### src/rtl/keypad_lock_ctrl.sv
// -----------------------------------------------------------------------------
// keypad_lock_ctrl
//   Password-box controller behind a 4x4 keypad scanner. Debounces the
//   scanner's key code / any-column flag into single key events, collects
//   digit entries, checks them against a stored password and drives the
//   unlock / alarm / lockout status. The password can be changed while open.
//
// Ports
//   clk        in   system clock, rising edge
//   rst_n      in   asynchronous active-low reset
//   key_hit    in   high while any keypad column reads active
//   key[3:0]   in   scanner key code: 0-9 digit, A clear, B enter,
//                   C lock/abort, F set password, D/E unused
//   key_evt    out  one-cycle pulse per accepted (debounced) press
//   key_code   out  code captured with key_evt, held until the next event
//   digit_cnt  out  digits held in the entry buffer (0..LEN)
//   unlocked   out  high in OPEN and SET
//   set_mode   out  high in SET
//   alarm      out  high in LOCKOUT
//   ok_pulse   out  one-cycle pulse: correct entry or password stored
//   err_pulse  out  one-cycle pulse: rejected entry
//   fail_cnt   out  consecutive failures, saturating at MAX_FAIL
// -----------------------------------------------------------------------------
module keypad_lock_ctrl #(
  parameter int unsigned        LEN         = 4,
  parameter int unsigned        DEB_CYCLES  = 16,
  parameter int unsigned        MAX_FAIL    = 3,
  parameter int unsigned        LOCK_CYCLES = 1000,
  parameter logic [4*LEN-1:0]   DEFAULT_PW  = 16'h1234
) (
  input  logic       clk,
  input  logic       rst_n,
  input  logic       key_hit,
  input  logic [3:0] key,
  output logic       key_evt,
  output logic [3:0] key_code,
  output logic [3:0] digit_cnt,
  output logic       unlocked,
  output logic       set_mode,
  output logic       alarm,
  output logic       ok_pulse,
  output logic       err_pulse,
  output logic [1:0] fail_cnt
);

  localparam int unsigned BW = 4 * LEN;
  localparam int unsigned DW = $clog2(DEB_CYCLES + 1);
  localparam int unsigned LW = $clog2(LOCK_CYCLES + 1);

  localparam logic [DW-1:0] DEB_MAX  = DW'(DEB_CYCLES - 1);
  localparam logic [DW-1:0] REL_MAX  = DW'(DEB_CYCLES);
  localparam logic [LW-1:0] LOCK_END = LW'(LOCK_CYCLES - 1);
  localparam logic [3:0]    LEN_C    = 4'(LEN);
  localparam logic [1:0]    FAIL_MAX = 2'(MAX_FAIL);

  localparam logic [3:0] K_CLR = 4'hA;
  localparam logic [3:0] K_ENT = 4'hB;
  localparam logic [3:0] K_LCK = 4'hC;
  localparam logic [3:0] K_SET = 4'hF;

  typedef enum logic [1:0] {
    ST_ENTRY,
    ST_OPEN,
    ST_SET,
    ST_LOCKOUT
  } state_e;

  // ---------------------------------------------------------------------------
  // Debounce
  // ---------------------------------------------------------------------------
  logic [3:0]    key_q;
  logic          hit_q;
  logic          pressed_q, pressed_d;
  logic [DW-1:0] deb_q, deb_d;
  logic [DW-1:0] rel_q, rel_d;
  logic          key_evt_q;
  logic [3:0]    key_code_q;
  logic          stable;
  logic          fire;

  always_comb begin
    // NOTE: every always_comb output gets a default first so no path can leave it unassigned (no latch).
    deb_d     = '0;
    rel_d     = '0;
    pressed_d = pressed_q;
    // The previous-cycle hit qualifier makes the first cycle of a press count
    // as sample zero, independent of what code the scanner showed while idle.
    stable    = key_hit && hit_q && (key == key_q);
    if (stable) deb_d = (deb_q == DEB_MAX) ? deb_q : deb_q + 1'b1;
    if (!key_hit) rel_d = (rel_q == REL_MAX) ? rel_q : rel_q + 1'b1;
    fire = (deb_d == DEB_MAX) && !pressed_q;
    if (fire) begin
      pressed_d = 1'b1;
    end else if (rel_d == REL_MAX) begin
      pressed_d = 1'b0;
    end
  end

  always_ff @(posedge clk or negedge rst_n) begin
    if (!rst_n) begin
      key_q      <= '0;
      hit_q      <= 1'b0;
      pressed_q  <= 1'b0;
      deb_q      <= '0;
      rel_q      <= '0;
      key_evt_q  <= 1'b0;
      key_code_q <= '0;
    end else begin
      // NOTE: sequential state uses non-blocking assignments so all flops update together at the edge.
      key_q     <= key;
      hit_q     <= key_hit;
      pressed_q <= pressed_d;
      deb_q     <= deb_d;
      rel_q     <= rel_d;
      key_evt_q <= fire;
      if (fire) key_code_q <= key;
    end
  end

  // ---------------------------------------------------------------------------
  // Lock FSM (consumes the registered event one cycle after key_evt)
  // ---------------------------------------------------------------------------
  state_e        state_q, state_d;
  logic [BW-1:0] buf_q, buf_d;
  logic [BW-1:0] pw_q, pw_d;
  logic [3:0]    dc_q, dc_d;
  logic [1:0]    fail_q, fail_d;
  logic [LW-1:0] lock_q, lock_d;
  logic          ok_d, err_d;
  logic          ok_q, err_q, unl_q, set_q, alarm_q;
  logic          is_digit;

  always_comb begin
    state_d  = state_q;
    buf_d    = buf_q;
    pw_d     = pw_q;
    dc_d     = dc_q;
    fail_d   = fail_q;
    lock_d   = '0;
    ok_d     = 1'b0;
    err_d    = 1'b0;
    is_digit = (key_code_q <= 4'd9);

    // Digit collection and clear are shared by ENTRY and SET.
    if (key_evt_q && (state_q == ST_ENTRY || state_q == ST_SET)) begin
      if (is_digit && dc_q < LEN_C) begin
        buf_d = (buf_q << 4) | BW'(key_code_q);
        dc_d  = dc_q + 4'd1;
      end else if (key_code_q == K_CLR) begin
        buf_d = '0;
        dc_d  = '0;
      end
    end

    unique case (state_q)
      ST_ENTRY: begin
        if (key_evt_q && key_code_q == K_ENT) begin
          if (dc_q == LEN_C && buf_q == pw_q) begin
            ok_d    = 1'b1;
            fail_d  = '0;
            state_d = ST_OPEN;
          end else begin
            err_d  = 1'b1;
            fail_d = fail_q + 2'd1;
            if (fail_d == FAIL_MAX) state_d = ST_LOCKOUT;
          end
        end
      end
      ST_OPEN: begin
        if (key_evt_q && key_code_q == K_LCK) state_d = ST_ENTRY;
        if (key_evt_q && key_code_q == K_SET) state_d = ST_SET;
      end
      ST_SET: begin
        if (key_evt_q && key_code_q == K_ENT) begin
          if (dc_q == LEN_C) begin
            pw_d    = buf_q;
            ok_d    = 1'b1;
            state_d = ST_OPEN;
          end else begin
            err_d = 1'b1;
          end
        end else if (key_evt_q && key_code_q == K_LCK) begin
          state_d = ST_OPEN;
        end
      end
      ST_LOCKOUT: begin
        if (lock_q == LOCK_END) begin
          state_d = ST_ENTRY;
          fail_d  = '0;
        end else begin
          lock_d = lock_q + 1'b1;
        end
      end
      default: state_d = ST_ENTRY;
    endcase

    // Any state change discards a partial entry.
    if (state_d != state_q) begin
      buf_d = '0;
      dc_d  = '0;
    end
  end

  always_ff @(posedge clk or negedge rst_n) begin
    if (!rst_n) begin
      state_q <= ST_ENTRY;
      buf_q   <= '0;
      // NOTE: the password register is reset on purpose: a reset must restore the factory password.
      pw_q    <= DEFAULT_PW;
      dc_q    <= '0;
      fail_q  <= '0;
      lock_q  <= '0;
      ok_q    <= 1'b0;
      err_q   <= 1'b0;
      unl_q   <= 1'b0;
      set_q   <= 1'b0;
      alarm_q <= 1'b0;
    end else begin
      state_q <= state_d;
      buf_q   <= buf_d;
      pw_q    <= pw_d;
      dc_q    <= dc_d;
      fail_q  <= fail_d;
      lock_q  <= lock_d;
      ok_q    <= ok_d;
      err_q   <= err_d;
      unl_q   <= (state_d == ST_OPEN) || (state_d == ST_SET);
      set_q   <= (state_d == ST_SET);
      alarm_q <= (state_d == ST_LOCKOUT);
    end
  end

  assign key_evt   = key_evt_q;
  assign key_code  = key_code_q;
  assign digit_cnt = dc_q;
  assign unlocked  = unl_q;
  assign set_mode  = set_q;
  assign alarm     = alarm_q;
  assign ok_pulse  = ok_q;
  assign err_pulse = err_q;
  assign fail_cnt  = fail_q;

endmodule

### config.mk
export PLATFORM = asap7
export DESIGN_NAME = keypad_lock_ctrl
export DESIGN_NICKNAME = d
export VERILOG_FILES = /design/src/rtl/keypad_lock_ctrl.sv
export SDC_FILE = /design/constraint.sdc
export NUM_CORES = 1
export LEC_CHECK = 0
export BUFFER_PORTS_ARGS = -buffer_cell BUFx2_ASAP7_75t_R
export CORE_ASPECT_RATIO = 1.1
export CORE_UTILIZATION = 45
export CORNER = TC
export CTS_BUF_LIST = BUFx4_ASAP7_75t_R
export DETAILED_ROUTE_END_ITERATION = 12
export GPL_ROUTABILITY_DRIVEN = 0
export PLACE_DENSITY = 0.68
export SYNTH_ARGS = -nofsm -noshare
export SYNTH_HDL_FRONTEND = slang
export SYNTH_SLANG_ARGS = --single-unit
### constraint.sdc
# times in ps, capacitances in fF
create_clock -name clk -period 477 [get_ports clk]
set_input_delay 119.25 -clock clk [delete_from_list [all_inputs] [get_ports clk]]
set_output_delay 119.25 -clock clk [all_outputs]
set_load 5 [all_outputs]
==> results of run 1 <==
sequential cells by signal (all words and copies together), names as in the netlist:
name,cells
alarm,1
buf_q,16
deb_q,5
digit_cnt,3
err_pulse,1
fail_cnt,2
hit_q,1
key_code,4
key_evt,1
key_q,4
lock_q,10
ok_pulse,1
pressed_q,1
pw_q,16
rel_q,5
set_mode,1
state_q,2
unlocked,1
synthesized netlist by cell type:
cell type / number
TIEHIx1: 1
OR4x1: 4
NAND2x1: 14
TIELOx1: 1
AND5x1: 3
BUFx4f: 1
BUFx12f: 1
NOR2x1: 22
OR5x1: 5
BUFx2: 11
AO21x1: 9
AOI22x1: 1
NAND3x1: 1
AO22x1: 2
AND2x2: 9
AND3x1: 37
OR2x2: 6
NOR2x2: 5
OA21x2: 7
AOI21x1: 17
OR3x1: 15
OA211x2: 3
OA22x2: 16
AND4x1: 9
NOR3x1: 1
OAI21x1: 6
BUFx6f: 1
XNOR2x2: 22
AOI211x1: 1
XOR2x2: 4
INVx1: 31
AND2x4: 1
DFFASRHQNx1: 75
power by group through the flow:
stage | Sequential [µW] | Combinational, µW | Clock (µW)
finish | 107 | 14.3 | 112
floorplan | 110 | 8.29 | 0
detailed placement | 110 | 14.2 | 0
global placement | 110 | 14.1 | 0
CTS | 107 | 14.3 | 114
global route | 107 | 15.6 | 120
metal layers:
layer	GRT usage	share of wire
M7	0	0
M6	0	0
M5	0.02703	0.027
M4	0.02006	0.073
M3	0.1494	0.53
M2	0.1474	0.37
area by class of cell:
cell class	count	area [µm²]
flip-flops and latches	75	28.43
well taps	84	2.449
fillers	588	56.22
clock buffers	10	1.021
tie cells	76	3.324
inverters	31	1.356
multi-input cells	220	24.09
clock inverters	6	0.4957
repair buffers	26	2.027
worst register-to-register path: stages (launching register included):
cell         delay, ps
DFFASRHQNx1         75
OR3x1               48
OR5x1               63
NAND2x1             24
AND3x1              30
OR4x1               19
BUFx3               49
NOR2x1              33
cell families after synthesis:
group	Yosys count	share of synthesized area
and+or+nand+nor	132	0.2255
DFF	75	0.5142
AOI/OAI and AO/OA	62	0.1348
buffers and inverters	45	0.04852
xor gates and xnor gates	26	0.07542
other	2	0.001582
worst max path at each step:
stage,end
detailed placement,pressed_q
CTS,buf_q[7]
floorplan,key_code[2]
global placement,pressed_q
finish,buf_q[7]
global route,buf_q[7]
per-stage QoR:
| stage | area [µm²] | utilization | setup WS (ps) | total power [µW] |
|---|---|---|---|---|
| after floorplan | 58.52 | - | 136.8 | 118.3 |
| after global placement | 61.67 | 0.5165 | 120.5 | 124.2 |
| after detailed placement | 61.67 | 0.5165 | 116.7 | 124.3 |
| after CTS | 63.19 | 0.5292 | 132.0 | 235.0 |
| after global routing | 63.19 | 0.5292 | 119.6 | 241.9 |
| final | 63.19 | 0.5292 | 128.9 | 232.6 |
==> results_dict.tcl, run 1 <==
set metrics [dict create \
    power_frac_clock 0.480 \
    rows 42 \
    drive_gt1_frac 0.2590 \
    crit_type "reg2reg" \
    postCtsSetupRepairBufs 0 \
    wl_m2_um 347 \
    syn_inst 342 \
    dieArea_um2 171.2 \
    vias_per_cell 6.523 \
    synth.distinct_cells 33 \
    switchingPower_uw 80.01 \
    p_leak_uw 0.04593 \
    hp-start "key[0]" \
    r2r_slack_ps 129 \
    drt_iter0_drc 82 \
    slew_headroom 0.5086 \
    clock-sinks 75 \
    clockBufferDepth 2 \
    endpoint_kind "flip-flop" \
    rsz0062_at_grt "no" \
    syn2layout_area_growth_pct 14.29 \
    grt_pass1_vias 3287 \
    synth_seq_cells 75 \
    drv_cap 0 \
    pwr_density_cell_nw_per_um2 3681 \
    ys_seq_area_frac 0.5142 \
    nets 446 \
    cp_max_fo 19 \
    io-pin-count 23 \
    die_x_um 12.57 \
    vias 3444 \
    hold_ws_ps 56.64 \
    worst-path-stages 7 \
    core-area_um2 119.4 \
    critical-path-max-stage-delay_ps 75 \
    initial_core_util 0.4630 \
    fin_crit_sh 0.7297 \
    fin_skew_ps 3.931 \
    layout_common_cells "75 x DFFASRHQNx1, 75 x TIEHIx1, 37 x AND3x1" \
    worstPathRequired_ps 533 \
    cp_top_family "simple AND/OR/NAND/NOR gates" \
    gr-usage-all-layers 0.07048 \
    arrival_ps 404 \
    maxSlewViolCount 0 \
    synthTopCellsByArea "DFFASRHQNx1 51%, XNOR2x2 6.4%, AND3x1 5.9%, OA22x2 4.2%, AOI21x1 3.6%" \
    p_comb_frac 0.062 \
    fin_tns_setup_ps 0 \
    postCtsHoldBufs 0 \
    grt_max_degree 41 \
    internal-power_uw 152.5 \
    yosys.area.top_type "DFFASRHQNx1" \
    seqPwrFrac 0.458 \
    ant_nets 0 \
    period_minus_slack_ps 348.1 \
    cts_root_buffer "BUFx4" \
    switching_share 0.3440 \
    critPathLaunch "lock_q[0]" \
    clk_latency_ps 64 \
    drt-wirelength-per-cell_um 1.767 \
    antenna_cells 0 \
    die_y_um 13.63 \
    hold_viol_final 0 \
    dr_wl_m3_um 492 \
    whs_path_depth 1 \
    cp-start-kind "flip-flop" \
    htreeDepth 3 \
    io_buffer_count 21 \
    drcViolationCount 0 \
    drt-pass1-iter-count 3 \
    grt_pass1_wl_mm 1.555 \
    fmax_mhz 2873 \
    yosysTopAreaCellShare 0.5142 \
    hold_end "key_q[0]" \
    wl_um 933 \
    ctsResizeCount 0 \
    cp_num_buf_inv 1 \
    syn_avg_cell_area_um2 0.1617 \
    r2r_start "lock_q[0]" \
    finalNonFillerCells 528 \
    numCtsBuffers 9 \
    dpl.hpwl_um 671.8 \
    vdd.ir_drop.worst_mv 1.627 \
    ys_warn_count 1 \
    grt_overflow 0 \
    cp_slowest_cell "DFFASRHQNx1" \
    wl_m4_um 68 \
    syn_area_um2 55.29 \
    hp-class "in2reg" \
    r2r-end "buf_q[7]" \
    finalSetupViolations 0 \
    cp_cell_sequence "OR3x1 -> OR5x1 -> NAND2x1 -> AND3x1 -> OR4x1 -> BUFx3 -> NOR2x1" \
    clkTransAtPathRegs_ps 25 \
    reg2reg_depth 7 \
    worst_pin_slew_ps 157.3 \
    tritoncts "done" \
    outcome "complete, no violations" \
    placed_cells 512 \
]
Note: power is estimated with default switching activity, not from simulation.
==> inputs of run 2 (changes only) <==
--- a/config.mk
+++ b/config.mk
@@ -12,7 +12,7 @@
 export CTS_BUF_LIST = BUFx4_ASAP7_75t_R
 export DETAILED_ROUTE_END_ITERATION = 12
 export GPL_ROUTABILITY_DRIVEN = 0
-export PLACE_DENSITY = 0.68
+export PLACE_DENSITY = 0.7
 export SYNTH_ARGS = -nofsm -noshare
 export SYNTH_HDL_FRONTEND = slang
 export SYNTH_SLANG_ARGS = --single-unit
==> constraint.sdc (replaced) <==
# times in ps, capacitances in fF
create_clock -name clk -period 300 [get_ports clk]
set_input_delay 75 -clock clk [delete_from_list [all_inputs] [get_ports clk]]
set_output_delay 75 -clock clk [all_outputs]
set_load 5 [all_outputs]
==> run 2 against run 1 <==
Compared with the run above: via count grew 8.6%; utilization rose by 5.4 points; global-route usage grew 0.50 points; register-to-register slack got worse by 130 ps; critical path depth unchanged; first-iteration DRC count decreased by 44%; worst hold slack lost 42 ps; fmax grew 16%; setup slack worse by 130 ps; sequential share of layout area is 4.2 points lower.
==> results_dict.tcl, run 2 (synthesis gave the netlist of run 1 again) <==
set metrics [dict create \
    clockBufferDepth 2 \
    cp_cell_sequence "XNOR2x2 -> AND4x1 -> AND5x2 -> AND3x1 -> OR4x2 -> BUFx6f -> AOI21x1" \
    nets 514 \
    tritoncts "done" \
    rsz0062_at_grt "yes" \
    dieArea_um2 171.2 \
    io_buffer_count 21 \
    core-area_um2 119.4 \
    power_uw 353.3 \
    pwr_density_cell_nw_per_um2 5072 \
    grt_max_degree 27 \
    rows 42 \
    postCtsHoldBufs 0 \
    slew_headroom 0.5987 \
    grt_overflow 0 \
    hp-class "in2reg" \
    clk_latency_ps 64 \
    worstPathRequired_ps 344 \
    vdd.ir_drop.worst_mv 2.830 \
    drive_gt1_frac 0.3745 \
    hold_viol_final 0 \
    initial_core_util 0.4630 \
    period_minus_slack_ps 299.4 \
    cp_max_fo 5 \
    gr-usage-all-layers 0.07545 \
    htreeDepth 3 \
    drcViolationCount 0 \
    fmax_mhz 3340 \
    finalSetupViolations 0 \
    cp_top_family "simple AND/OR/NAND/NOR gates" \
    drv_cap 0 \
    die_x_um 12.57 \
    numCtsBuffers 9 \
    crit_type "reg2reg" \
    multi_input_area_um2 24.54 \
    vias_per_cell 6.296 \
    nFillCells 607 \
    layout_common_cells "75 x DFFASRHQNx1, 75 x TIEHIx1, 67 x BUFx3" \
    cp_num_buf_inv 1 \
    hold_ws_ps 14.18 \
    fin_crit_sh 0.9980 \
    dpl.hpwl_um 765.7 \
    syn2layout_area_growth_pct 26.00 \
    maxSlewViolCount 0 \
    vias 3740 \
    critical-path-max-stage-delay_ps 65 \
    cp-start-kind "flip-flop" \
    placed_area_um2 66.69 \
    clock-sinks 75 \
    drt-pass1-iter-count 3 \
    regArea_um2 28.43 \
    io-pin-count 23 \
    outcome "complete, no violations" \
    die_y_um 13.63 \
    drt_iter0_drc 46 \
    worst_pin_slew_ps 128.4 \
    ant_nets 0 \
    arrival_ps 343 \
    grt_pass1_wl_mm 1.672 \
    reg.largest.list "buf_q: 16 flops, pw_q: 16 flops, lock_q: 10 flops" \
    wl_mm 1.019 \
    p_leak_uw 0.06084 \
    endpoint_kind "flip-flop" \
    cp_slowest_cell "DFFASRHQNx1" \
    fin_area_um2 69.66 \
    drt-wirelength-per-cell_um 1.715 \
    fin_tns_setup_ps 0 \
    grt_pass1_vias 3532 \
    clkTransAtPathRegs_ps 24 \
    cts_root_buffer "BUFx4" \
    antenna_cells 0 \
    fin_skew_ps 5.621 \
]
[run 2: final cells by class]
class,count,share of cell area
Sequential cell,75,0.4081
Multi-Input combinational cell,220,0.3522
Timing Repair Buffer,94,0.1187
Tie cell,76,0.04772
Tap cell,84,0.03516
Inverter,31,0.01988
Clock buffer,10,0.01465
Clock inverter,4,0.003558
[run 2: routing by layer]
metal,track usage,vias to the layer above,wire (µm)
M1,-,1423,-
M2,0.1617,2132,378
M3,0.1651,165,553
M4,0.01733,20,66
M5,0.02216,0,21
M6,0,0,0
M7,0,-,0
[run 2: what timing repair did]
action	in CTS	in global routing
cloned	0	2
setup buffers	1	10
endpoints found under the setup margin	1	20
pin swaps	1	13
resized for setup	0	13
endpoints found under the hold margin	0	0
[run 2: path summary, 6_finish.rpt]
| path | startpoint | endpoint | slack (ps) | cells after the start |
|---|---|---|---|---|
| worst max register to register | buf_q[12] | digit_cnt[1] | 0.6 | 7 |
| worst min-delay path | key[3] | key_q[3] | 14 | 1 |
| worst min register to register | pressed_q | pressed_q | 57 | 1 |
| worst max-delay path | buf_q[12] | digit_cnt[1] | 0.6 | 7 |
| max in group asynchronous | rst_n | deb_q[0] | 181 | 2 |
| min in group asynchronous | rst_n | fail_cnt[1] | 26 | 1 |
[run 2: where the power goes]
group / switching [µW] / internal, µW / leakage, µW / total [µW]
registers: 1.66 / 168 / 0.0108 / 170
clock network: 95.4 / 63.7 / 0.00142 / 159
logic: 17.3 / 7.29 / 0.0486 / 24.6
[run 2: through the flow]
stage / utilization / std cells / setup slack [ps]
floorplan: - / 416 / -18.18
finish: 0.5834 / 594 / 0.5952
global placement: 0.5585 / 567 / 5.331
detailed placement: 0.5585 / 567 / 0.9156
CTS: 0.5698 / 582 / 0.1268
global route: 0.5834 / 594 / -5.675
